[src/rtl/matrix_slot_allocator.sv]
// Matrix slot allocator: hands out fixed-size slots in the shared matrix RAM
// to the input stage, and resolves "k-th matrix of size m x n" lookups for
// the compute FSM. Scans always visit every slot, so latency is fixed.

// One table entry: valid bit plus the matrix shape stored in the slot.
module matrix_slot_entry (
    input  logic       clk,
    input  logic       rst_n,
    input  logic       set_i,      // commit: mark valid with m_i/n_i
    input  logic       clr_i,      // invalidate (clear_all or victim)
    input  logic [2:0] m_i,
    input  logic [2:0] n_i,
    output logic       valid_o,
    output logic       valid_d_o,  // next-state valid, used for the popcount
    output logic [2:0] m_o,
    output logic [2:0] n_o
);
    logic       valid_q;
    logic [2:0] m_q, n_q;

    // A commit landing together with a clear keeps the freshly written matrix.
    assign valid_d_o = set_i ? 1'b1 : (clr_i ? 1'b0 : valid_q);
    assign valid_o   = valid_q;
    assign m_o       = m_q;
    assign n_o       = n_q;

    // Entry storage.
    always_ff @(posedge clk or negedge rst_n) begin
        if (!rst_n) begin
            valid_q <= 1'b0;
            m_q     <= '0;
            n_q     <= '0;
        end else begin
            valid_q <= valid_d_o;
            if (set_i) begin
                m_q <= m_i;
                n_q <= n_i;
            end
        end
    end
endmodule

module matrix_slot_allocator #(
    parameter int NUM_SLOTS  = 16,
    parameter int SLOT_WORDS = 25,
    parameter int ADDR_W     = 9
) (
    input  logic              clk,
    input  logic              rst_n,
    input  logic              alloc_req,
    input  logic [2:0]        alloc_m,
    input  logic [2:0]        alloc_n,
    input  logic              commit,
    input  logic              abort,
    input  logic              clear_all,
    input  logic              q_req,
    input  logic [2:0]        q_m,
    input  logic [2:0]        q_n,
    input  logic [1:0]        q_idx,
    output logic              addr_ready,
    output logic [ADDR_W-1:0] base_addr,
    output logic              q_done,
    output logic              q_found,
    output logic [ADDR_W-1:0] q_base,
    output logic              busy,
    output logic [4:0]        mat_count
);
    localparam int IDX_W = $clog2(NUM_SLOTS);

    typedef enum logic [2:0] {IDLE, A_SCAN, GRANT, FILL, Q_SCAN, Q_DONE} state_t;

    state_t            state_q;
    logic [IDX_W-1:0]  scan_q, free_idx_q, rr_q, pend_idx_q, qhit_idx_q;
    logic              found_q, qhit_q;
    logic [2:0]        pend_m_q, pend_n_q, qm_q, qn_q;
    logic [1:0]        qidx_q;
    logic [IDX_W:0]    qcnt_q;
    logic              addr_ready_q, q_done_q, q_found_q, busy_q;
    logic [ADDR_W-1:0] base_addr_q, q_base_q;
    logic [4:0]        mat_count_q;

    logic [NUM_SLOTS-1:0]      slot_valid, slot_valid_d, slot_set, slot_clr;
    logic [NUM_SLOTS-1:0][2:0] slot_m, slot_n;

    function automatic logic [ADDR_W-1:0] slot_base(input logic [IDX_W-1:0] idx);
        return ADDR_W'(idx) * ADDR_W'(SLOT_WORDS);
    endfunction

    // Slot table.
    for (genvar i = 0; i < NUM_SLOTS; i++) begin : g_slot
        matrix_slot_entry u_entry (
            .clk      (clk),
            .rst_n    (rst_n),
            .set_i    (slot_set[i]),
            .clr_i    (slot_clr[i]),
            .m_i      (pend_m_q),
            .n_i      (pend_n_q),
            .valid_o  (slot_valid[i]),
            .valid_d_o(slot_valid_d[i]),
            .m_o      (slot_m[i]),
            .n_o      (slot_n[i])
        );
    end

    // Scan datapath: the slot under the scan pointer is folded in
    // combinationally so the last scan cycle can issue the result directly.
    logic             last_slot, cur_free, free_now, cur_match, cur_hit, hit_now;
    logic [IDX_W-1:0] grant_idx, hit_idx;
    logic [IDX_W:0]   qcnt_d;

    assign last_slot = (scan_q == IDX_W'(NUM_SLOTS - 1));
    assign cur_free  = !slot_valid[scan_q];
    assign free_now  = found_q | cur_free;
    assign grant_idx = found_q ? free_idx_q : (cur_free ? scan_q : rr_q);
    assign cur_match = slot_valid[scan_q] && (slot_m[scan_q] == qm_q) && (slot_n[scan_q] == qn_q);
    assign qcnt_d    = qcnt_q + {{IDX_W{1'b0}}, cur_match};
    assign cur_hit   = cur_match && (qcnt_d == (IDX_W+1)'(qidx_q));
    assign hit_now   = qhit_q | cur_hit;
    assign hit_idx   = qhit_q ? qhit_idx_q : scan_q;

    // Table write strobes: clears, victim eviction and commit.
    logic clr_all_en, victim_en, commit_en;
    always_comb begin
        clr_all_en = clear_all && (state_q == IDLE || state_q == FILL);
        victim_en  = (state_q == A_SCAN) && last_slot && !free_now;
        commit_en  = (state_q == FILL) && commit && !abort;
        slot_set   = '0;
        slot_clr   = '0;
        for (int i = 0; i < NUM_SLOTS; i++) begin
            slot_clr[i] = clr_all_en || (victim_en && (rr_q == IDX_W'(i)));
            slot_set[i] = commit_en && (pend_idx_q == IDX_W'(i));
        end
    end

    // Popcount of the next-state valid bits keeps mat_count in step with the table.
    logic [4:0] mat_count_d;
    always_comb begin
        mat_count_d = '0;
        for (int i = 0; i < NUM_SLOTS; i++)
            mat_count_d = mat_count_d + 5'(slot_valid_d[i]);
    end

    // Valid-slot counter.
    always_ff @(posedge clk or negedge rst_n) begin
        if (!rst_n) mat_count_q <= '0;
        else        mat_count_q <= mat_count_d;
    end

    // Control FSM with registered outputs.
    always_ff @(posedge clk or negedge rst_n) begin
        if (!rst_n) begin
            state_q      <= IDLE;
            scan_q       <= '0;
            free_idx_q   <= '0;
            found_q      <= 1'b0;
            rr_q         <= '0;
            pend_idx_q   <= '0;
            pend_m_q     <= '0;
            pend_n_q     <= '0;
            qm_q         <= '0;
            qn_q         <= '0;
            qidx_q       <= '0;
            qcnt_q       <= '0;
            qhit_q       <= 1'b0;
            qhit_idx_q   <= '0;
            addr_ready_q <= 1'b0;
            base_addr_q  <= '0;
            q_done_q     <= 1'b0;
            q_found_q    <= 1'b0;
            q_base_q     <= '0;
            busy_q       <= 1'b0;
        end else begin
            addr_ready_q <= 1'b0;
            q_done_q     <= 1'b0;
            case (state_q)
                IDLE: begin
                    // clear_all is applied through the table strobes.
                    if (!clear_all && alloc_req) begin
                        state_q <= A_SCAN;
                        busy_q  <= 1'b1;
                        scan_q  <= '0;
                        found_q <= 1'b0;
                    end else if (!clear_all && q_req) begin
                        state_q <= Q_SCAN;
                        busy_q  <= 1'b1;
                        scan_q  <= '0;
                        qm_q    <= q_m;
                        qn_q    <= q_n;
                        qidx_q  <= q_idx;
                        qcnt_q  <= '0;
                        qhit_q  <= 1'b0;
                    end
                end
                A_SCAN: begin
                    if (cur_free && !found_q) begin
                        found_q    <= 1'b1;
                        free_idx_q <= scan_q;
                    end
                    scan_q <= scan_q + 1'b1;
                    if (last_slot) begin
                        state_q      <= GRANT;
                        addr_ready_q <= 1'b1;
                        base_addr_q  <= slot_base(grant_idx);
                        pend_idx_q   <= grant_idx;
                        if (!free_now) rr_q <= rr_q + 1'b1;
                    end
                end
                GRANT: begin
                    // Requester is still holding its shape while it sees the grant.
                    pend_m_q <= alloc_m;
                    pend_n_q <= alloc_n;
                    state_q  <= FILL;
                end
                FILL: begin
                    if (commit || abort) begin
                        state_q <= IDLE;
                        busy_q  <= 1'b0;
                    end
                end
                Q_SCAN: begin
                    qcnt_q <= qcnt_d;
                    if (cur_hit && !qhit_q) begin
                        qhit_q     <= 1'b1;
                        qhit_idx_q <= scan_q;
                    end
                    scan_q <= scan_q + 1'b1;
                    if (last_slot) begin
                        state_q   <= Q_DONE;
                        q_done_q  <= 1'b1;
                        q_found_q <= hit_now;
                        q_base_q  <= hit_now ? slot_base(hit_idx) : '0;
                    end
                end
                Q_DONE: begin
                    state_q <= IDLE;
                    busy_q  <= 1'b0;
                end
                default: begin
                    state_q <= IDLE;
                    busy_q  <= 1'b0;
                end
            endcase
        end
    end

    assign addr_ready = addr_ready_q;
    assign base_addr  = base_addr_q;
    assign q_done     = q_done_q;
    assign q_found    = q_found_q;
    assign q_base     = q_base_q;
    assign busy       = busy_q;
    assign mat_count  = mat_count_q;
endmodule

[config.mk]
export PLATFORM = ihp-sg13g2
export DESIGN_NAME = matrix_slot_allocator
export DESIGN_NICKNAME = d
export VERILOG_FILES = /design/src/rtl/matrix_slot_allocator.sv
export SDC_FILE = /design/constraint.sdc
export NUM_CORES = 1
export LEC_CHECK = 0
export ABC_AREA = 1
export BUFFER_PORTS_ARGS = -buffer_cell sg13g2_buf_2
export CORE_ASPECT_RATIO = 0.5
export CORE_MARGIN = 25
export CORE_UTILIZATION = 35
export DETAILED_ROUTE_END_ITERATION = 6
export PLACE_DENSITY = 0.57
export SETUP_SLACK_MARGIN = 0.4
export SLEW_MARGIN = 10
export SYNTH_ARGS = -nofsm -noshare
export SYNTH_HDL_FRONTEND = slang
export SYNTH_SLANG_ARGS = --single-unit
[constraint.sdc]
create_clock -name clk -period 2.7 [get_ports clk]
set_input_delay 0.27 -clock clk [delete_from_list [all_inputs] [get_ports clk]]
set_output_delay 0.27 -clock clk [all_outputs]
set_load 0.02 [all_outputs]
Yosys cells after proc, flatten, opt, wreduce, memory -nomap -nowiden
Index checks and enable logic that the tools add are counted.
{"block": "op_classes", "add_sub_neg": 18, "mul": 2, "magnitude_cmp": 1, "eq_ne": 47, "n_mux": 68, "n_bitwise": 5, "reduce_logical": 88}
{"operator": "equality test 4 bit, second input constant", "count": 17}
{"operator": "adder 5 x 1 -> 5 bit", "count": 12}
{"operator": "logical AND 1 bit", "count": 44}
{"operator": "two-way mux 1 bit", "count": 44}
{"operator": "equality test 4 x 3 -> 1 bit, second input constant", "count": 8}
{"operator": "binary-select mux 3 bit (select 4 bit)", "count": 2}
{"operator": "two-way mux 3 bit", "count": 7}
{"operator": "two-way mux 4 bit", "count": 5}
{"operator": "logical OR 1 bit", "count": 18}
{"operator": "multiplier 4 x 5 -> 9 bit, second input constant", "count": 2}
{"operator": "equality test 4 x 2 -> 1 bit, second input constant", "count": 4}
{"operator": "case mux 3 bit (5 select lines)", "count": 1}
{"operator": "AND reduction 3 bit", "count": 5}
{"operator": "two-way mux 5 bit", "count": 2}
{"operator": "case mux 5 bit (2 select lines)", "count": 1}
{"operator": "AND reduction 2 bit", "count": 5}
{"operator": "two-way mux 9 bit", "count": 1}
{"operator": "adder 4 x 1 -> 4 bit, second input constant", "count": 2}
{"operator": "equality test 4 x 1 -> 1 bit, second input constant", "count": 2}
{"operator": "logical NOT 4 bit", "count": 2}
{"operator": "inequality test 2 x 1 -> 1 bit, second input constant", "count": 4}
{"operator": "inequality test 2 bit, second input constant", "count": 4}
{"operator": "case mux 4 bit (2 select lines)", "count": 1}
{"operator": "AND reduction 4 bit", "count": 2}
{"operator": "other kinds (21)", "count": 34}
{"block": "totals", "regBits": 183, "in_bits": 21, "out_inout_bits": 27, "word_cells": 298}

Depth between registers and ports, before layout
Gate-level depths: netlist of run 1.
{"block": "logic_depth", "word_depth": 25, "ltp_mapped": 37}

Cells and area by module
From an unflattened synthesis of run 1, not the netlist that was laid out.
{"block": "hier_totals", "cells_unflattened": 1244, "hier_area_um2": 18406.9}
{"module": "matrix_slot_allocator", "n_inst": 1, "cells_per_inst": 780, "area_each_um2": 9523.6, "seq_area_each_um2": 3331.2}
{"module": "matrix_slot_entry", "n_inst": 16, "cells_per_inst": 29, "area_each_um2": 555.2, "seq_area_each_um2": 342.9}

Least setup slack after synthesis of run 1
OpenSTA, ideal clock, no wires.
{"block": "synth_path", "path_type": "register -> register", "startpoint": "reg scan_q[1]", "endpoint": "reg mat_count_q[3] (netlist: mat_count[3])", "setup_ns": 0.119, "t_arrival_ns": 2.296, "t_required_ns": 2.581, "path_slack_ns": 0.284, "path_stages_with_launch": 34, "synth_period_minus_slack_ns": 2.416, "path_cell_list": "dfrbpq_1 -> buf_8 -> buf_8 -> nand3_1 -> nor2b_1 -> nand2_1 -> nand3_1 -> nand2_2 -> nand3_1 -> buf_4 -> nor2b_2 -> nand3_1 -> nand3_1 -> nand2_2 -> nand2_1 -> nand2_1 -> xnor2_1 -> a21oi_1 -> nor2_1 -> inv_2 -> nand2_2 -> nand2_1 -> nand2_1 -> nand2_1 -> nand2_1 -> nand2_2 -> nand2_2 -> inv_1 -> nor2_1 -> inv_1 -> o21ai_1 -> nand2_2 -> nand2_1 -> nand2_1"}
{"block": "synth_between", "word_cells_on_any_way": 87, "classes_between": "add/sub: 15; eq/ne: 1; mux: 34; bitwise: 1; reduce/logical: 36"}
{"element": "start: declaration", "line_no": "73", "rtl": "logic [IDX_W-1:0] scan_q, free_idx_q, rr_q, pend_idx_q, qhit_idx_q;"}
{"element": "start signal: assignment", "line_no": "199", "rtl": "scan_q <= scan_q + 1'b1;"}
{"element": "start signal: assignment", "line_no": "226", "rtl": "scan_q <= scan_q + 1'b1;"}
{"element": "binary-select mux 1 bit (select 4 bit)", "line_no": "112", "rtl": "assign cur_free = !slot_valid[scan_q];"}
{"element": "two-way mux 1 bit (not written as such)", "line_no": "112"}
{"element": "logical NOT 1 bit", "line_no": "112"}
{"element": "bitwise OR 1 bit", "line_no": "113", "rtl": "assign free_now = found_q | cur_free;"}
{"element": "logical NOT 1 bit"}
{"element": "logical AND 1 bit (*)", "line_no": "125", "rtl": "victim_en = (state_q == A_SCAN) && last_slot && !free_now;"}
{"element": "logical AND 1 bit (*)", "line_no": "130", "rtl": "slot_clr[i] = clr_all_en || (victim_en && (rr_q == IDX_W'(i)));"}
{"element": "logical OR 1 bit (*)", "line_no": "130"}
{"element": "two-way mux 1 bit (*) (2 in series)", "line_no": "22", "rtl": "assign valid_d_o = set_i ? 1'b1 : (clr_i ? 1'b0 : valid_q);"}
{"element": "net g_slot[5].u_entry.valid_d_o", "line_no": "14", "rtl": "output logic valid_d_o,"}
{"element": "adder 5 x 1 -> 5 bit (*) (11 in series)", "line_no": "140", "rtl": "mat_count_d = mat_count_d + 5'(slot_valid_d[i]);"}
{"element": "net mat_count_d[3]", "line_no": "136", "rtl": "logic [4:0] mat_count_d;"}
{"element": "end signal: assignment", "line_no": "146", "rtl": "else mat_count_q <= mat_count_d;"}
{"element": "end: declaration", "line_no": "80", "rtl": "logic [4:0] mat_count_q;"}
Mark *: on every way through the listed nets, which the timed path passes. The rest lies on a longest branch. The select of a mux whose other input is x is not followed.
A chain may end at the register's enable or synchronous reset.

Worst setup path in the final report of run 1
{"block": "layout_path", "startpoint": "reg scan_q[0]", "endpoint": "reg mat_count_q[3] (netlist: mat_count[3])"}
{"block": "layout_between", "elab_chain_len": 25, "word_cells_on_any_way": 87, "classes_between": "add/sub: 15; eq/ne: 1; mux: 34; bitwise: 1; reduce/logical: 36"}
{"element": "binary-select mux 1 bit (select 4 bit)", "line_no": "112"}
{"element": "two-way mux 1 bit (not written as such)", "line_no": "112"}
{"element": "logical NOT 1 bit", "line_no": "112"}
{"element": "bitwise OR 1 bit", "line_no": "113"}
{"element": "logical NOT 1 bit"}
{"element": "logical AND 1 bit (*)", "line_no": "125"}
{"element": "logical AND 1 bit (*)", "line_no": "130"}
{"element": "logical OR 1 bit (*)", "line_no": "130"}
{"element": "two-way mux 1 bit (*) (2 in series)", "line_no": "22"}
{"element": "net g_slot[0].u_entry.valid_d_o", "line_no": "14"}
{"element": "adder 1 x 1 -> 2 bit (*)", "line_no": "140"}
{"element": "adder 2 x 1 -> 3 bit (*)", "line_no": "140"}
{"element": "adder 3 x 1 -> 4 bit (*)", "line_no": "140"}
{"element": "adder 4 x 1 -> 5 bit (*)", "line_no": "140"}
{"element": "adder 5 x 1 -> 5 bit (*) (11 in series)", "line_no": "140"}
{"element": "net mat_count_d[3]", "line_no": "136"}
Marks and branches as above.

==> flow_metrics.env, run 1 <==
export IMPL_status="finished with violations"
export IMPL_violations="max-fanout violations, negative setup slack"
export IMPL_syn_inst=1108
export IMPL_clk_path_buf_depth=3
export IMPL_clk_pin_slew_ns=0.02
export IMPL_netlist_area_leader_share_pct=52.59
export IMPL_start_kind="flip-flop"
export IMPL_metal3_wirelength_mm=17.82
export IMPL_port_buffers=47
export IMPL_drive_above_1_share_pct=14.94
export IMPL_maxClockFrequency_mhz=365.2
export IMPL_route_metal4_wl_um=824
export IMPL_core_region_area_um2=46670
export IMPL_rsz0062_at_grt="true"
export IMPL_grt_max_degree=17
export IMPL_dieArea_um2=73620
export IMPL_synth_seq_cells=180
export IMPL_synth_compound_area_share_pct=13.85
export IMPL_ios=48
export IMPL_slew_headroom_pct=80.75
export IMPL_min_path_type="in2reg"
export IMPL_p_switching_mw=2.540
export IMPL_placed_area_um2=17800
export IMPL_path_max_fanout=5
export IMPL_wl_per_cell_um=27.41
export IMPL_hold_buffers=0
export IMPL_synthToLayoutAreaGrowth_pct=23.11
export IMPL_die_h_um=204.8
export IMPL_synthDistinctLibCells=35
export IMPL_fillers=2797
export IMPL_fanout_violations=1
export IMPL_yosys_top_cells_count="dfrbpq_1 (180), a21oi_1 (156), nor2_1 (153), nand2_1 (133)"
export IMPL_dp_cells=1236
export IMPL_taps=0
export IMPL_drt_initial_drc_count=420
export IMPL_peakVddDrop_v=0.006612
export IMPL_synthSimpleGateAreaFrac_pct=23.37
export IMPL_critPathSlowestCell="dfrbpq_2"
export IMPL_grt_overflow_total=0
export IMPL_power_share_switching_pct=24.79
export IMPL_p_leak_nw=1758
export IMPL_drv_cap=0
export IMPL_grt_pass1_wl_mm=57.01
export IMPL_ys_warn_count=1
export IMPL_hold_violations=0
export IMPL_ant_nets=0
export IMPL_synth_most_common_cell="dfrbpq_1"
export IMPL_ys_seq_area_share_pct=52.59
export IMPL_wirelength_mm=36.70
export IMPL_cp_required_ns=2.87
export IMPL_antenna_found_initial=0
export IMPL_syn_area_um2=16770
export IMPL_seqCellArea_um2=8822
export IMPL_final_nets=1350
export IMPL_p_int_mw=7.703
export IMPL_cp_data_arrival_time_ns=2.91
export IMPL_timing_final_ws_setup_ns=-0.03840
export IMPL_fin_cells=1339
export IMPL_final_core_util_pct=44.23
export IMPL_p_clk_share_pct=35.9
export IMPL_drc=0
export IMPL_period_needed_ns=2.738
export IMPL_combPwrFrac_pct=21.3
export IMPL_critPathCaptureType="flip-flop"
export IMPL_synth_avg_cell_area_um2=15.13
export IMPL_synthTopCellsByArea="dfrbpq_1 (53%), a21oi_1 (8.4%), nor2_1 (6.6%)"
export IMPL_synth_xor_area_share_pct=2.424
export IMPL_clockRootBuffer="buf_16"
export IMPL_finClkSkew_ns=0.005758
export IMPL_critPathMostFrequentCell="nand2_2"
export IMPL_synth_comb_area_leader="simple AND/OR/NAND/NOR gates"
export IMPL_drtPass1Iterations=5
export IMPL_place_congestion=0.4709
export IMPL_crit_type="reg2reg"
export IMPL_grt_total_usage_pct=6.541
export IMPL_setup_violations=4
export IMPL_yosysTopAreaCell="dfrbpq_1"
export IMPL_die_w_um=359.5
export IMPL_viasPerCell=6.163
export IMPL_wirelength_metal2_mm=18.00
export IMPL_grt_pass1_vias=8560
export IMPL_clk_insertion_delay_late_ns=0.29
export IMPL_design_area_um2=20640
export IMPL_synth_main_ff_cell="dfrbpq_1"
export IMPL_drv_slew=0
export IMPL_cts_tree="built"
export IMPL_multi_input_area_um2=6949
export IMPL_max_stage_delay_ns=0.21
export IMPL_dp_hpwl_mm=27.69
export IMPL_muxShareOfSynthArea_pct=0.8657
export IMPL_cts_buffers=49
export IMPL_clock_sinks=180
export IMPL_htreeDepth=5
export IMPL_vias=8252
export IMPL_synth_nets=1129
export IMPL_tightest_slew_ns=0.4828
export IMPL_power_density_nw_per_um2=496.3
export IMPL_start_util_pct=35.93
export IMPL_fin_crit_sh_pct=101.4
export IMPL_seq_power_share_pct=42.8
export IMPL_antennaDiodeCount=0
export IMPL_rows=40
[layout make-up]
cell class,instances,area share (%)
clock inverter,12,0.3164
timing repair buffer,232,9.625
multi-input combinational,764,33.66
clock buffer,49,10.77
inverter,102,2.892
sequential,180,42.74
[power by group through the flow]
stage	Sequential, mW	Clock (mW)	Combinational [mW]
after floorplan	4.35	0	1.39
after CTS	4.39	3.69	2.13
after global routing	4.42	3.82	2.43
final	4.39	3.67	2.18
after global placement	4.40	0	2.00
after detailed placement	4.41	0	2.02
[placed cells by master, fill, tap and decap left out]
| cell | n |
|---|---|
| a21o_1 | 2 |
| a21oi_1 | 151 |
| a21oi_2 | 6 |
| a221oi_1 | 10 |
| a22oi_1 | 8 |
| and2_1 | 5 |
| and2_2 | 1 |
| buf_1 | 157 |
| buf_16 | 49 |
| buf_2 | 61 |
| buf_4 | 4 |
| buf_8 | 10 |
| dfrbpq_1 | 178 |
| dfrbpq_2 | 2 |
| inv_1 | 101 |
| inv_2 | 10 |
| inv_4 | 2 |
| inv_8 | 1 |
| mux2_1 | 8 |
| nand2_1 | 120 |
| nand2_2 | 28 |
| nand2b_1 | 33 |
| nand2b_2 | 1 |
| nand3_1 | 96 |
| nand3b_1 | 1 |
| nand4_1 | 2 |
| nor2_1 | 143 |
| nor2_2 | 15 |
| nor2b_1 | 22 |
| nor2b_2 | 4 |
| nor3_1 | 4 |
| nor3_2 | 4 |
| nor4_2 | 2 |
| o21ai_1 | 70 |
| xnor2_1 | 18 |
| xor2_1 | 10 |
[cells by family (layout without fill, tap and decap cells)]
family          Yosys count  in the layout
compound gates          247            247
xor+xnor                 28             28
buf+inv                 164            395
flops                   180            180
mux                       8              8
simple gates            481            481
[final timing paths]
| kind | from | endpoint | slack, ns | depth (start not counted) |
|---|---|---|---|---|
| min in group asynchronous | rst_n | qm_q[2] | 0.38 | 2 |
| worst max register to register | scan_q[0] | mat_count[3] | -0.04 | 36 |
| worst min register to register | pend_m_q[0] | g_slot[9].u_entry.m_o[0] | 0.29 | 2 |
| max in group asynchronous | rst_n | mat_count[1] | 1.67 | 4 |
| worst max-delay path | scan_q[0] | mat_count[3] | -0.04 | 36 |
| worst min-delay path | alloc_n[1] | pend_n_q[1] | 0.16 | 3 |
[what timing repair did]
| action | 4_1_cts | 5_1_grt |
|---|---|---|
| pin swaps | 23 | 36 |
| gates cloned | 0 | 0 |
| setup buffers | 28 | 14 |
| resized for setup | 35 | 23 |
| setup endpoints to repair | 21 | 22 |
[worst max-delay path: cells and delay by family (launching register included)]
family	cells	cell delay (ns)
simple gates	26	1.72
buf+inv	8	0.56
flops	1	0.21
compound gates	2	0.13
[metal layers]
layer / share of wire [%] / track usage, %
Metal3: 49 / 11.81
Metal4: 2.2 / 0.005764
Metal5: 0.16 / 0.04181
Metal2: 49 / 14.53
[stage by stage]
step,hold WS (ns),setup slack (ns),setup TNS [ns],power [mW]
after floorplan,0.2657,0.2988,0,5.738
after global placement,0.2756,0.005355,0,6.402
after detailed placement,0.2810,-0.08333,-0.8476,6.426
after CTS,0.1259,0.08117,0,10.22
after global routing,0.1328,-0.2520,-3.421,10.66
final,0.1584,-0.03840,-0.07679,10.24
[flip-flops by register name, summed over array words and instances (netlist names), 2 cells and up]
name and flops:
pend_n_q 3, scan_q 4, g_slot.u_entry.m_o 48, rr_q 4, mat_count 5, qidx_q 2, free_idx_q 4, qcnt_q 5
g_slot.u_entry.valid_o 16, g_slot.u_entry.n_o 48, base_addr 6, q_base 9, state_q 3, qn_q 3, qhit_idx_q 4, pend_m_q 3
pend_idx_q 4, qm_q 3
(Power assumes the default switching activity.)
==> run 2, diff against run 1 <==
Settings changed: CORE_ASPECT_RATIO 0.5 to 1.1, REMOVE_ABC_BUFFERS set to 1.
==> run 2 against run 1 <==
Net effect: die area fell by 1.8%; sequential power barely moved; sequential cell count did not move; the run ends with max-fanout violations unresolved; clock skew barely moved; highest routed layer is now Metal4; utilization fell by 1.3 points; largest cell class unchanged; global-route usage rose by 0.11 points; sequential share of layout area rose by 0.85 points.
==> flow_metrics.env, run 2 (synthesized netlist as in run 1, its figures left out) <==
export IMPL_tightest_slew_ns=0.4919
export IMPL_min_path_type="in2reg"
export IMPL_cts_tree="built"
export IMPL_ant_nets=0
export IMPL_start_kind="flip-flop"
export IMPL_seqCellArea_um2=8822
export IMPL_cts_buffers=49
export IMPL_placed_area_um2=17840
export IMPL_port_buffers=47
export IMPL_whs_ns=0.07503
export IMPL_drv_cap=0
export IMPL_grt_pass1_wl_mm=55.57
export IMPL_fanout_violations=1
export IMPL_clk_insertion_delay_late_ns=0.37
export IMPL_dp_hpwl_mm=27.72
export IMPL_peakVddDrop_v=0.006034
export IMPL_antennaDiodeCount=0
export IMPL_status="finished with violations"
export IMPL_route_metal4_wl_mm=1.233
export IMPL_place_congestion=0.4749
export IMPL_power_share_switching_pct=25.72
export IMPL_hold_violations=0
export IMPL_drive_above_1_share_pct=14.87
export IMPL_fin_cells=1365
export IMPL_clockRootBuffer="buf_8"
export IMPL_cp_data_arrival_time_ns=2.94
export IMPL_clk_pin_slew_ns=0.03
export IMPL_p_clk_share_pct=28.5
export IMPL_synthToLayoutAreaGrowth_pct=20.72
export IMPL_layout_commonest_cell="dfrbpq_1"
export IMPL_antenna_found_initial=0
export IMPL_critPathCaptureType="flip-flop"
export IMPL_grt_overflow_total=0
export IMPL_combPwrFrac_pct=24.0
export IMPL_drt_initial_drc_count=385
export IMPL_cp_required_ns=2.96
export IMPL_multi_input_area_um2=6955
export IMPL_finClkSkew_ns=0.005779
export IMPL_p_int_mw=6.885
export IMPL_grt_pass1_vias=8434
export IMPL_path_buf_inv=4
export IMPL_vias=8218
export IMPL_seq_power_share_pct=47.5
export IMPL_start_util_pct=35.57
export IMPL_core_region_area_um2=47140
export IMPL_fin_crit_sh_pct=99.26
export IMPL_maxClockFrequency_mhz=373.1
export IMPL_wirelength_metal2_mm=19.38
export IMPL_critPathSlowestCell="dfrbpq_2"
export IMPL_ios=48
export IMPL_rsz0062_at_grt="true"
export IMPL_metal3_wirelength_mm=15.60
export IMPL_path_max_fanout=5
export IMPL_die_w_um=258.7
export IMPL_design_area_um2=20240
export IMPL_power_density_nw_per_um2=458.0
export IMPL_period_needed_ns=2.680
export IMPL_critical_path_top_delay_family="simple AND/OR/NAND/NOR gates"
export IMPL_drv_slew=0
export IMPL_drc=0
export IMPL_grt_max_degree=17
export IMPL_taps=0
export IMPL_total_power_mw=9.271
export IMPL_viasPerCell=6.021
export IMPL_grt_total_usage_pct=6.651
export IMPL_p_switching_mw=2.384
export IMPL_final_nets=1376
export IMPL_dieArea_um2=72320
export IMPL_drtPass1Iterations=4
export IMPL_rows=60
export IMPL_wl_per_cell_um=26.53
export IMPL_wirelength_mm=36.21
export IMPL_clock_sinks=180
export IMPL_fillers=2913
export IMPL_dp_cells=1252
export IMPL_p_leak_nw=1792
export IMPL_final_cell_mix="dfrbpq_1 (178), buf_1 (177), nor2_1 (144), a21oi_1 (144), nand2_1 (124)"
export IMPL_die_h_um=279.6
export IMPL_max_stage_delay_ns=0.21
export IMPL_slew_headroom_pct=80.38
export IMPL_critPathMostFrequentCell="nand3_1"
export IMPL_htreeDepth=5
export IMPL_violations="max-fanout violations"
export IMPL_clk_path_buf_depth=3
export IMPL_setup_violations=0
export IMPL_crit_type="reg2reg"
-- run 2: cell count changes in the layout (fill, tap and decap cells not counted), sizes merged --
cell / delta
buf: +26
-- run 2: path summary, 6_finish.rpt --
path | startpoint | to | slack (ns) | depth (start not counted)
max in group asynchronous | rst_n | base_addr[8] | 1.73 | 4
min reg2reg | pend_m_q[0] | g_slot[9].u_entry.m_o[0] | 0.28 | 2
min in group asynchronous | rst_n | g_slot[9].u_entry.n_o[1] | 0.29 | 2
max reg2reg | scan_q[1] | mat_count[3] | 0.02 | 29
max | scan_q[1] | mat_count[3] | 0.02 | 29
min | alloc_m[0] | pend_m_q[0] | 0.08 | 3
-- run 2: power by group through the flow --
stage | logic [mW] | registers (mW) | clock network, mW
floorplan | 1.16 | 4.42 | 0
global placement | 1.97 | 4.43 | 0
detailed placement | 1.98 | 4.43 | 0
CTS | 2.11 | 4.41 | 2.67
global route | 2.46 | 4.44 | 2.79
finish | 2.23 | 4.40 | 2.64
-- run 2: layout make-up --
class                      instances  share of cell area [%]
timing repair buffer             258                   11.37
multi-input combinational        764                   34.36
clock buffer                      49                   7.431
inverter                         102                   2.940
sequential                       180                   43.58
clock inverter                    12                  0.3227
-- run 2: worst min-delay path, cell delays in order --
cell,delay [ns]
buf_2,0.05
nor2_1,0.03
a21oi_1,0.03
-- run 2: metrics by stage --
step                setup slack, ns  TNS, ns  utilization [%]
global placement            0.01491        0            37.84
detailed placement         -0.04892  -0.3888            37.84
global route                -0.2000   -1.389            42.94
CTS                         0.07010        0            42.25
floorplan                   -0.3255   -3.078                -
finish                      0.01987        0            42.94
-- run 2: layer usage --
layer | GRT usage [%] | part of all wire [%]
Metal5 | 0 | 0
Metal4 | 0.1745 | 3.4
Metal3 | 10.41 | 43
Metal2 | 16.67 | 54
-- run 2: timing repair --
item	in CTS	in global routing
setup buffers	31	21
hold buffers	0	0
hold endpoints to repair	0	0
resized for setup	61	27
gates cloned	0	0
pin swaps	13	24
setup endpoints to repair	21	22
==> run 3, diff against run 2 <==
Clock period 2.7 ns to 2.9 ns, I/O delays scaled along.
==> run 3 against run 2 <==
Net effect: the flow still finishes with violations (max-fanout violations); utilization down 1.0 points; register-to-register slack better by 0.07 ns; non-clock buffer count down 49; clock skew up 0.018 ns; setup slack better by 0.069 ns; first-iteration DRC count up 8.6%; sequential cell count unchanged; cell area down 2.4%; count of clock-buffer cells in the layout unchanged; global-route usage down 0.093 points; maximum frequency down 4.7%; critical path type unchanged; critical endpoint unchanged; largest cell class unchanged; highest routed layer unchanged.
==> flow_metrics.env, run 3 (synthesized netlist as in run 1, its figures left out) <==
export IMPL_ios=48
export IMPL_wl_per_cell_um=27.24
export IMPL_start_util_pct=35.57
export IMPL_final_cell_mix="dfrbpq_1 (177), a21oi_1 (150), nor2_1 (141)"
export IMPL_rsz0062_at_grt="true"
export IMPL_port_buffers=47
export IMPL_place_congestion=0.4675
export IMPL_grt_pass1_vias=8274
export IMPL_wirelength_mm=35.84
export IMPL_path_max_fanout=6
export IMPL_ant_nets=0
export IMPL_slew_headroom_pct=79.51
export IMPL_final_core_util_pct=41.90
export IMPL_crit_type="reg2reg"
export IMPL_cp_data_arrival_time_ns=3.06
export IMPL_power_density_nw_per_um2=432.5
export IMPL_total_power_mw=8.543
export IMPL_start_kind="flip-flop"
export IMPL_violations="max-fanout violations"
export IMPL_min_path_type="in2reg"
export IMPL_die_w_um=258.7
export IMPL_htreeDepth=5
export IMPL_synthToLayoutAreaGrowth_pct=17.80
export IMPL_final_nets=1327
export IMPL_rows=60
export IMPL_drv_cap=0
export IMPL_taps=0
export IMPL_critPathCaptureType="flip-flop"
export IMPL_cts_buffers=49
export IMPL_grt_max_degree=17
export IMPL_fanout_violations=1
export IMPL_finClkSkew_ns=0.02332
export IMPL_maxClockFrequency_mhz=355.8
export IMPL_antennaDiodeCount=0
export IMPL_critPathSlowestCell="dfrbpq_2"
export IMPL_vias=8070
export IMPL_dp_hpwl_mm=27.09
export IMPL_peakVddDrop_v=0.01406
export IMPL_fin_crit_sh_pct=96.93
export IMPL_cp_required_ns=3.15
export IMPL_core_region_area_um2=47140
export IMPL_tns_ns=0
export IMPL_dieArea_um2=72320
export IMPL_tightest_slew_ns=0.5138
export IMPL_antenna_found_initial=0
export IMPL_clk_insertion_delay_late_ns=0.38
export IMPL_critPathMostFrequentCell="nand3_1"
export IMPL_hold_violations=0
export IMPL_max_stage_delay_ns=0.25
export IMPL_grt_overflow_total=0
export IMPL_drt_initial_drc_count=418
export IMPL_cts_tree="built"
export IMPL_period_needed_ns=2.811
export IMPL_hold_depth=3
export IMPL_viasPerCell=6.132
export IMPL_layout_commonest_cell="dfrbpq_1"
export IMPL_drc=0
export IMPL_drive_above_1_share_pct=15.27
export IMPL_drv_slew=0
export IMPL_hold_buffers=0
export IMPL_setup_violations=0
export IMPL_clockRootBuffer="buf_8"
export IMPL_clk_path_buf_depth=3
export IMPL_whs_ns=0.08869
export IMPL_clk_pin_slew_ns=0.03
export IMPL_die_h_um=279.6
export IMPL_p_leak_nw=1810
export IMPL_drtPass1Iterations=4
export IMPL_status="finished with violations"
export IMPL_grt_pass1_wl_mm=54.97
export IMPL_grt_total_usage_pct=6.557
export IMPL_clock_sinks=180
export IMPL_reg2reg_depth=28
==> run 3: changes by cell type in the layout (fill, tap and decap cells not counted), sizes merged <==
| cell | before | now |
|---|---|---|
| buf | 307 | 258 |
==> run 3: report_power, final <==
group,switching [mW],total (mW),internal [mW]
Sequential,0.180,4.10,3.92
Combinational,1.19,1.98,0.785
Clock,0.820,2.47,1.65
Total,2.19,8.54,6.35
==> run 3: critical path, delay by kind of cell, from the launching register on <==
kind | cells | cell delay (ns)
buffers and inverters | 3 | 0.35
and+or+nand+nor | 24 | 1.93
DFF | 1 | 0.25
AOI/OAI and AO/OA | 1 | 0.12
==> run 3: worst paths after layout <==
kind / startpoint / endpoint / slack (ns)
worst max-delay path: scan_q[0] / mat_count[3] / 0.09
worst min register to register: pend_n_q[0] / g_slot[9].u_entry.n_o[0] / 0.29
worst min-delay path: alloc_n[1] / pend_n_q[1] / 0.09
min in group asynchronous: rst_n / g_slot[1].u_entry.n_o[0] / 0.32
max in group asynchronous: rst_n / g_slot[11].u_entry.valid_o / 1.85
worst max register to register: scan_q[0] / mat_count[3] / 0.09
==> run 3: stage by stage <==
stage / setup slack, ns / area (um^2) / std cells
3_3_place_gp: -0.09954 / 17570 / 1216
5_1_grt: -0.1034 / 19750 / 1316
6_report: 0.08904 / 19750 / 1316
2_1_floorplan: -0.1255 / 16200 / 1046
4_1_cts: 0.1840 / 19600 / 1304
3_5_place_dp: -0.1068 / 17570 / 1216
==> run 3: layer usage <==
metal   track usage (%)  routed length, um  up-vias
Metal5                0                  0        -
Metal4           0.1745               1002        0
Metal3            10.39              15790      133
Metal2            16.27              19060     3750
Metal1                -                  -     4187
==> run 3: layout make-up <==
type / instances / area (um^2)
Timing Repair Buffer: 209 / 1813
Multi-Input combinational cell: 764 / 6947
Sequential cell: 180 / 8823
Inverter: 102 / 598.8
Clock inverter: 12 / 65.32
Clock buffer: 49 / 1504
Fill cell: 2939 / 27390
==> run 3: timing repair <==
action	CTS	global route
setup endpoints to repair	20	19
gates resized for setup	63	15
cloned	0	0
setup buffers	27	12
pin swaps	25	17
